File: src/rtl/song_sequencer_pkg.sv
// Shared definitions for the song sequencer: state encoding, timing constants
// and the table of song codes the address calculator can actually play.
package song_sequencer_pkg;

  typedef enum logic [2:0] {
    S_IDLE     = 3'd0,
    S_START    = 3'd1,
    S_WAIT_ACK = 3'd2,
    S_RUN      = 3'd3,
    S_PAUSED   = 3'd4,
    S_DONE     = 3'd5
  } state_t;

  localparam int ACK_TIMEOUT_DEFAULT   = 4096;
  localparam int READY_EDGES_PER_START = 2;

  // Bit n set means song code n exists (0-5 and 8-12).
  localparam logic [15:0] VALID_SONG_MASK = 16'b0001_1111_0011_1111;

  function automatic logic is_valid_song(input logic [3:0] code);
    return VALID_SONG_MASK[code];
  endfunction

endpackage

File: src/rtl/ready_edge_sync.sv
// Brings the AC97 ready strobe into the clk domain and flags each rising edge.
module ready_edge_sync (
  input  logic clk,
  input  logic reset,
  input  logic ready,
  output logic ready_rise
);

  logic sync1, sync2, sync_prev;

  always_ff @(posedge clk) begin
    if (!reset) begin
      sync1     <= 1'b0;
      sync2     <= 1'b0;
      sync_prev <= 1'b0;
    end else begin
      sync1     <= ready;
      sync2     <= sync1;
      sync_prev <= sync2;
    end
  end

  assign ready_rise = sync2 & ~sync_prev;

endmodule

File: src/rtl/song_sequencer.sv
// Playback/record control FSM that drives the audio address calculator from
// debounced front-panel buttons and the AC97 ready strobe.
module song_sequencer
  import song_sequencer_pkg::*;
#(
  parameter int ACK_TIMEOUT = ACK_TIMEOUT_DEFAULT
) (
  input  logic       clk,
  input  logic       reset,
  input  logic       btn_play,
  input  logic       btn_record,
  input  logic       btn_pause,
  input  logic       btn_stop,
  input  logic [3:0] sw_song,
  input  logic       loop_en,
  input  logic       ready,
  input  logic       song_done,
  output logic       start_song,
  output logic       pause_song,
  output logic       record_mode,
  output logic [3:0] song_choice,
  output logic [2:0] state_dbg,
  output logic       done_pulse,
  output logic       err_pulse
);

  localparam int TO_W = $clog2(ACK_TIMEOUT) + 1;
  localparam logic [TO_W-1:0] TO_LAST   = TO_W'(ACK_TIMEOUT - 1);
  localparam logic [TO_W-1:0] TO_MAX    = '1;
  localparam logic [1:0]      RISE_LAST = 2'(READY_EDGES_PER_START - 1);

  state_t          state, next_state;
  logic            err_next;
  logic            ready_rise;
  logic [1:0]      rise_cnt;
  logic [TO_W-1:0] to_cnt;

  ready_edge_sync u_sync (
    .clk        (clk),
    .reset      (reset),
    .ready      (ready),
    .ready_rise (ready_rise)
  );

  always_comb begin
    next_state = state;
    err_next   = 1'b0;
    case (state)
      S_IDLE: begin
        if (btn_play || btn_record) begin
          if (is_valid_song(sw_song)) next_state = S_START;
          else                        err_next   = 1'b1;
        end
      end
      S_START: begin
        if (btn_stop)                              next_state = S_IDLE;
        else if (ready_rise && rise_cnt == RISE_LAST) next_state = S_WAIT_ACK;
      end
      S_WAIT_ACK: begin
        if (btn_stop)              next_state = S_IDLE;
        else if (!song_done)       next_state = S_RUN;
        else if (to_cnt == TO_LAST) begin
          next_state = S_IDLE;
          err_next   = 1'b1;
        end
      end
      S_RUN: begin
        if (btn_stop)       next_state = S_IDLE;
        else if (btn_pause) next_state = S_PAUSED;
        else if (song_done) next_state = S_DONE;
      end
      S_PAUSED: begin
        if (btn_stop)                    next_state = S_IDLE;
        else if (btn_pause || btn_play)  next_state = S_RUN;
      end
      S_DONE: begin
        if (!btn_stop && loop_en && !record_mode) next_state = S_START;
        else                                      next_state = S_IDLE;
      end
      default: next_state = S_IDLE;
    endcase
  end

  // Outputs are decoded from the next state so they line up with it exactly.
  always_ff @(posedge clk) begin
    if (!reset) begin
      state       <= S_IDLE;
      start_song  <= 1'b0;
      pause_song  <= 1'b1;
      record_mode <= 1'b0;
      song_choice <= 4'd0;
      done_pulse  <= 1'b0;
      err_pulse   <= 1'b0;
      rise_cnt    <= 2'd0;
      to_cnt      <= '0;
    end else begin
      state      <= next_state;
      start_song <= (next_state == S_START);
      pause_song <= (next_state != S_RUN);
      done_pulse <= (next_state == S_DONE);
      err_pulse  <= err_next;
      if (state == S_IDLE && next_state == S_START) begin
        song_choice <= sw_song;
        record_mode <= btn_record;
      end
      if (next_state != state) begin
        rise_cnt <= 2'd0;
        to_cnt   <= '0;
      end else begin
        if (state == S_START && ready_rise) rise_cnt <= rise_cnt + 2'd1;
        if (state == S_WAIT_ACK && to_cnt != TO_MAX) to_cnt <= to_cnt + 1'b1;
      end
    end
  end

  assign state_dbg = state;

endmodule

File: config.mk
export PLATFORM = asap7
export DESIGN_NAME = song_sequencer
export DESIGN_NICKNAME = d
export VERILOG_FILES = /design/src/rtl/song_sequencer_pkg.sv /design/src/rtl/ready_edge_sync.sv /design/src/rtl/song_sequencer.sv
export SDC_FILE = /design/constraint.sdc
export NUM_CORES = 1
export LEC_CHECK = 0
export ABC_AREA = 1
export BUFFER_PORTS_ARGS = -buffer_cell BUFx2_ASAP7_75t_R
export CORE_MARGIN = 1.5
export CORE_UTILIZATION = 59
export CORNER = TC
export CTS_CLUSTER_DIAMETER = 15
export DETAILED_ROUTE_END_ITERATION = 16
export PLACE_DENSITY = 0.82
export SLEW_MARGIN = 25
export SYNTH_ARGS = -nofsm -noshare
export SYNTH_HDL_FRONTEND = slang
export SYNTH_SLANG_ARGS = --single-unit
File: constraint.sdc
# times in ps, capacitances in fF
create_clock -name clk -period 330 [get_ports clk]
set_input_delay 33 -clock clk [delete_from_list [all_inputs] [get_ports clk]]
set_output_delay 33 -clock clk [all_outputs]
set_load 0.5 [all_outputs]
* After elaboration in Yosys (flattened, before gate mapping) *
Memories as Yosys holds them, arrays and structs flattened.
Cells that the tools add are included.

storage, ports and cells
  bits in registers = 30
  bits in read-only memories = 16
  input port bits = 13
  word-level logic and storage cells = 64
  memories kept = 1

cells by class
  $add $sub $neg = 2
  $lt $le $gt $ge = 1
  eq/ne operators = 12
  mux-type cells = 21
  bitwise logic cells = 3
  reduce and logical (&&, ||, !) cells = 12

memories
  name              words  width  read ports  clocked after Yosys merged registers in  wr ports  line                      text
  (name not given)  16     1      1           0                                        0         song_sequencer_pkg.sv:21  return VALID_SONG_MASK[code];

operators with widths
  kind                                                                          number
  3-bit two-way mux                                                             12
  3-bit case mux with 6 select lines                                            1
  13-bit by 1-bit adder with 13-bit output, second input constant               1
  13-bit by 12-bit equality test with 1-bit output, second input constant       1
  13-bit != test, second input constant                                         1
  3-bit equality test, second input constant                                    3
  1-bit two-way mux                                                             7
  3-bit by 1-bit equality test with 1-bit output, second input constant         2
  3-bit by 2-bit equality test with 1-bit output, second input constant         2
  1-bit logical AND                                                             6
  4-bit by 5-bit less-than comparator with 1-bit output, second input constant  1
  3-bit zero test                                                               1
  3-bit by 2-bit != test with 1-bit output, second input constant               1
  3-bit != test                                                                 1
  2-bit by 1-bit adder with 2-bit output, second input constant                 1
  2-bit by 1-bit equality test with 1-bit output, second input constant         1
  1-bit zero test                                                               2
  1-bit logical OR                                                              2
  1-bit NOT                                                                     2
  1-bit case mux with 2 select lines                                            1
  2-bit OR reduction                                                            1
  1-bit bitwise AND                                                             1

* Logic depth before layout (Yosys ltp) *
  depth in word-level cells = 8
  gate-level depth with buffers = 11
  gate-level depth less buffers = 10

* Cells and area by module *
A second synthesis with hierarchy kept.

unflattened totals
  cell total of the unflattened synthesis = 210
  area total of the unflattened synthesis = 29.073 sq um

by module, submodules not included
  module           instances  cells each  area each (sq um)  sequential area each (sq um)
  song_sequencer   1          201         27.469             7.873
  ready_edge_sync  1          9           1.604              0.875

* Least setup slack after synthesis *
No wires, ideal clock.

  path kind = register -> register
  from = reg state[0], in the netlist state_dbg[0]
  to = reg rise_cnt[0]
  setup time = 20.8 ps
  arrival time = 294.8 ps
  slack = 14.4 ps
  cell stages (with the launch flop) = 10
  buffers on the path = 1
  period minus slack after synthesis = 315.6 ps
  cell sequence = DFFHQNx1 -> NAND2x1 -> NOR3x2 -> NOR2x1 -> NAND2x1 -> OAI21x1 -> NAND2x1 -> XOR2x2 -> BUFx6f -> NOR3x2

between the ends
  word-level cells in the longest chain between the ends = 6
  elaborated cells on any way between the ends = 22
  those cells by class = 6 x eq/ne; 13 x mux; 3 x reduce/logical

ends and longest elaborated chain
  what                                         line                                        text
  start: declaration                           song_sequencer.sv:32                        state_t state, next_state;
  start signal: assignment                     song_sequencer.sv:97                        state <= next_state;
  3-bit two-way mux, on equally long branches  song_sequencer.sv:70, song_sequencer.sv:62
  3-bit two-way mux, on equally long branches  song_sequencer.sv:69, song_sequencer.sv:61
  3-bit two-way mux, on equally long branches  song_sequencer.sv:68, song_sequencer.sv:60
  3-bit case mux with 6 select lines           song_sequencer.sv:48                        case (state)
  3-bit != test                                song_sequencer.sv:106                       if (next_state != state) begin
  2-bit OR reduction (no source line)          --
  end signal: assignment                       song_sequencer.sv:110                       if (state == S_START && ready_rise) rise_cnt <= rise_cnt + 2'd1;
  end: declaration                             song_sequencer.sv:35                        logic [1:0] rise_cnt;

Several ways; a longest one is shown, not always the timed one.
A chain may end at the register's enable or synchronous reset.

* Worst setup path in the final report *
  from = reg state[2], in the netlist state_dbg[2]
  to = reg rise_cnt[1]

Same word-level chain as after synthesis.

==> results.yml <==
run_status:
  run_status: "finished clean"
final_layout:
  multi_input_area_sq_um: 17.6
  area.sequential_sq_um: 8.75
  finish.utilization_pct: 70.5
  diodes: 0
  drive_gt1_share_pct: 42.1
  design_area_sq_um: 33.2
  layout-area-overhead-vs-synth_pct: 13.9
  nets: 260
  fill_cells: 257
route:
  dr_wl_m4_microns: 22
  m3_wire_length_microns: 191
  dr.pass1.iters: 2
  detail_route.wirelength.m2_microns: 176
  iter_0_drt_violations: 29
  avgRoutedWirePerCell_microns: 1.37
  drt_wl_total_microns: 407
  route.antenna.remaining_nets: 0
  via_count: 1686
  routed_via_density: 5.68
  drc_errors: 0
synth:
  mappedNetlistArea_sq_um: 29.1
  synthDominantAreaCellType: "DFFHQNx1"
  synth_top_area_share_pct: 30.0
  syn-instance-count: 212
  yosys_warnings: 1
  synthTopCellsByCount: "INVx1 (31), NAND2x1 (31), DFFHQNx1 (30)"
  syn_nets: 225
  avgSynthCellArea_sq_um: 0.137
  dominant_synthesized_flop_cell: "DFFHQNx1"
  yosysUniqueCellTypes: 29
  yosysSeqAreaShare_pct: 30.0
  netlist_top_cells_area: "DFFHQNx1 (30%), NOR3x2 (11%), NAND2x1 (9.3%)"
  postSynthRegisterBits: 30
  synth-async-reset-ratio_pct: 0
cts:
  cts_num_sinks: 30
  htreeDepth: 2
  cts_inserted_buffers: 5
  number_of_setup_buffers_added_after_cts: 0
  clkLatencyLatePin_ps: 49
  clock_tree.root_cell: "BUFx2"
  clock_tree.buffer_depth: 2
  post_cts.resized_instances: 0
  cts_tree: "done"
  clkSlewWorstSetupHoldPaths_ps: 28
setup_path:
  critical_path.reg2reg.endpoint: "rise_cnt[1]"
  timing.critical_path.from_type: "register"
  path_max_fanout: 15
  critical_r2r_launch: "state_dbg[2]"
  worstPathRequired_ps: 375
  reg2reg_depth: 10
  crit_path_end_kind: "register"
  cp_arrival_ps: 358
  critPathLaunch: "state_dbg[2]"
  timing.reg2reg.setup_slack_ps: 17
  critPathKind: "register to register"
min_path:
  timing.hold.worst.class: "input port to register"
  hold_start: "btn_stop"
  hold_depth: 3
  worstHoldEndpoint: "err_pulse"
timing:
  timing_worst_slew_pin_value_ps: 95.0
  finalMaxSlewViolations: 0
  max_freq_mhz: 3190
  timing.setup.tns_ps: 0
  clock_skew_ps: 4.03
  setup-violations-final: 0
  hold_slack_final_ps: 10.9
  setup_repair_after_global_routing_missed_its_margin: "no"
  fin_crit_ps: 313
  maxSlewHeadroom_pct: 70.3
  post-route-period-util_pct: 94.8
  timing.final.hold_violations: 0
floorplan:
  initial_standard_cell_utilization_of_the_core_pct: 62.0
  fp.coreArea_sq_um: 47.0
  floorplan.die.height_microns: 10.0
  num_rows: 25
  die_area_sq_um: 101
  die_w_microns: 10.0
  io_pins: 25
power_and_ir_drop:
  leakage_nw: 28.9
  max-vdd-ir-drop_uv: 1810
  powerDensity_nw_per_um2: 7110
global_route:
  first_global_vias: 1633
  grt_overflow: 0
  grt_start_max_net_pins: 16
  gr-usage-all-layers_pct: 5.54
  grt_pass1_wl_microns: 713
placement:
  dp.final_hpwl_microns: 332
  placed_cell_area_sq_um: 32.3
  numPortBuffers: 24
  gp_congestion: 0.543
run:
  max_cap_viol_count: 0
[where the power goes]
part	internal (mW)	total [mW]	switching, mW
clock network	0.0407	0.0760	0.0353
logic	0.0174	0.0457	0.0283
registers	0.111	0.114	0.00312
[registers in the layout, summed over array words and instances (netlist names)]
name and cells:
state_dbg 3, pause_song 1, start_song 1, err_pulse 1
u_sync.sync_prev 1, u_sync.sync1 1, to_cnt 13, rise_cnt 2
u_sync.sync2 1, record_mode 1, song_choice 4, done_pulse 1
[cell families (layout without fill, tap and decap cells)]
group                  after synthesis  after routing  share of synthesized area (%)
flip-flops                          30             30                           30.0
AO/OA/AOI/OAI                       28             28                           10.6
XOR/XNOR                            14             14                           7.71
AND/OR/NAND/NOR                     99             99                           42.1
buffers and inverters               41             76                           9.51
[critical path, cell delays in order, from the launching register on]
cell      delay, ps
DFFHQNx1         88
BUFx3            39
NAND2x2          11
OR2x2            28
NAND2x1          14
NOR2x1           13
NAND2x1          21
AOI21x1          13
OAI21x1          15
BUFx6f           40
NOR3x1           20
[per-layer routing]
metal	track usage, %	vias to the layer above	share of wire, %
M1	-	714	-
M2	12.3	889	43
M3	10.5	59	47
M4	2.11	24	5.4
M5	2.06	0	3.9
M6	0	0	0
M7	0	-	0
[repair_timing]
item                                   CTS  global route
endpoints found under the hold margin    1             0
setup endpoints to repair                0             0
hold buffers                             1             0
[layout make-up]
class	count	share of cell area, %
clock buffer	7	2.33
timing repair buffer	34	8.40
sequential	30	26.4
tap	50	4.40
inverter	35	5.41
multi-input combinational	141	53.1
[layout by cell type (no fill, tap or decap)]
cell type / netlist / routed
NOR2x1: 19 / 19
XNOR2x2: 1 / 1
NAND2x1: 31 / 31
NAND3x1: 3 / 3
BUFx2: 1 / 30
XOR2x2: 13 / 13
NOR3x1: 6 / 6
INVx3: 1 / 1
DFFHQNx1: 30 / 30
BUFx10: 0 / 2
AO21x1: 2 / 2
AND2x2: 7 / 7
NOR3x2: 11 / 11
AND3x1: 5 / 5
OA211x2: 5 / 5
BUFx6f: 2 / 3
NAND2x2: 6 / 6
BUFx3: 1 / 6
INVx5: 1 / 1
OAI21x1: 7 / 7
NOR2x2: 6 / 6
INVx8: 1 / 1
AND4x1: 1 / 1
OR3x1: 2 / 2
INVx6: 1 / 1
INVx1: 31 / 31
OA21x2: 8 / 8
OR2x2: 2 / 2
AOI21x1: 6 / 6
[worst max-delay path by stage]
stage,endpoint,slack [ps],cells past startpoint
2_1_floorplan,rise_cnt[0],14,9
4_1_cts,to_cnt[3],18,9
6_report,rise_cnt[1],17,10
3_3_place_gp,to_cnt[3],25,11
5_1_grt,to_cnt[3],5,9
3_5_place_dp,to_cnt[3],22,9
[metrics by stage]
step	std cells	setup WS (ps)	power [mW]
2_1_floorplan	212	14.4	0.153
4_1_cts	297	18.1	0.237
6_report	297	17.0	0.236
3_5_place_dp	289	22.5	0.165
5_1_grt	297	5.50	0.243
3_3_place_gp	289	24.5	0.164
No activity file was read; power rests on OpenSTA's default activity.
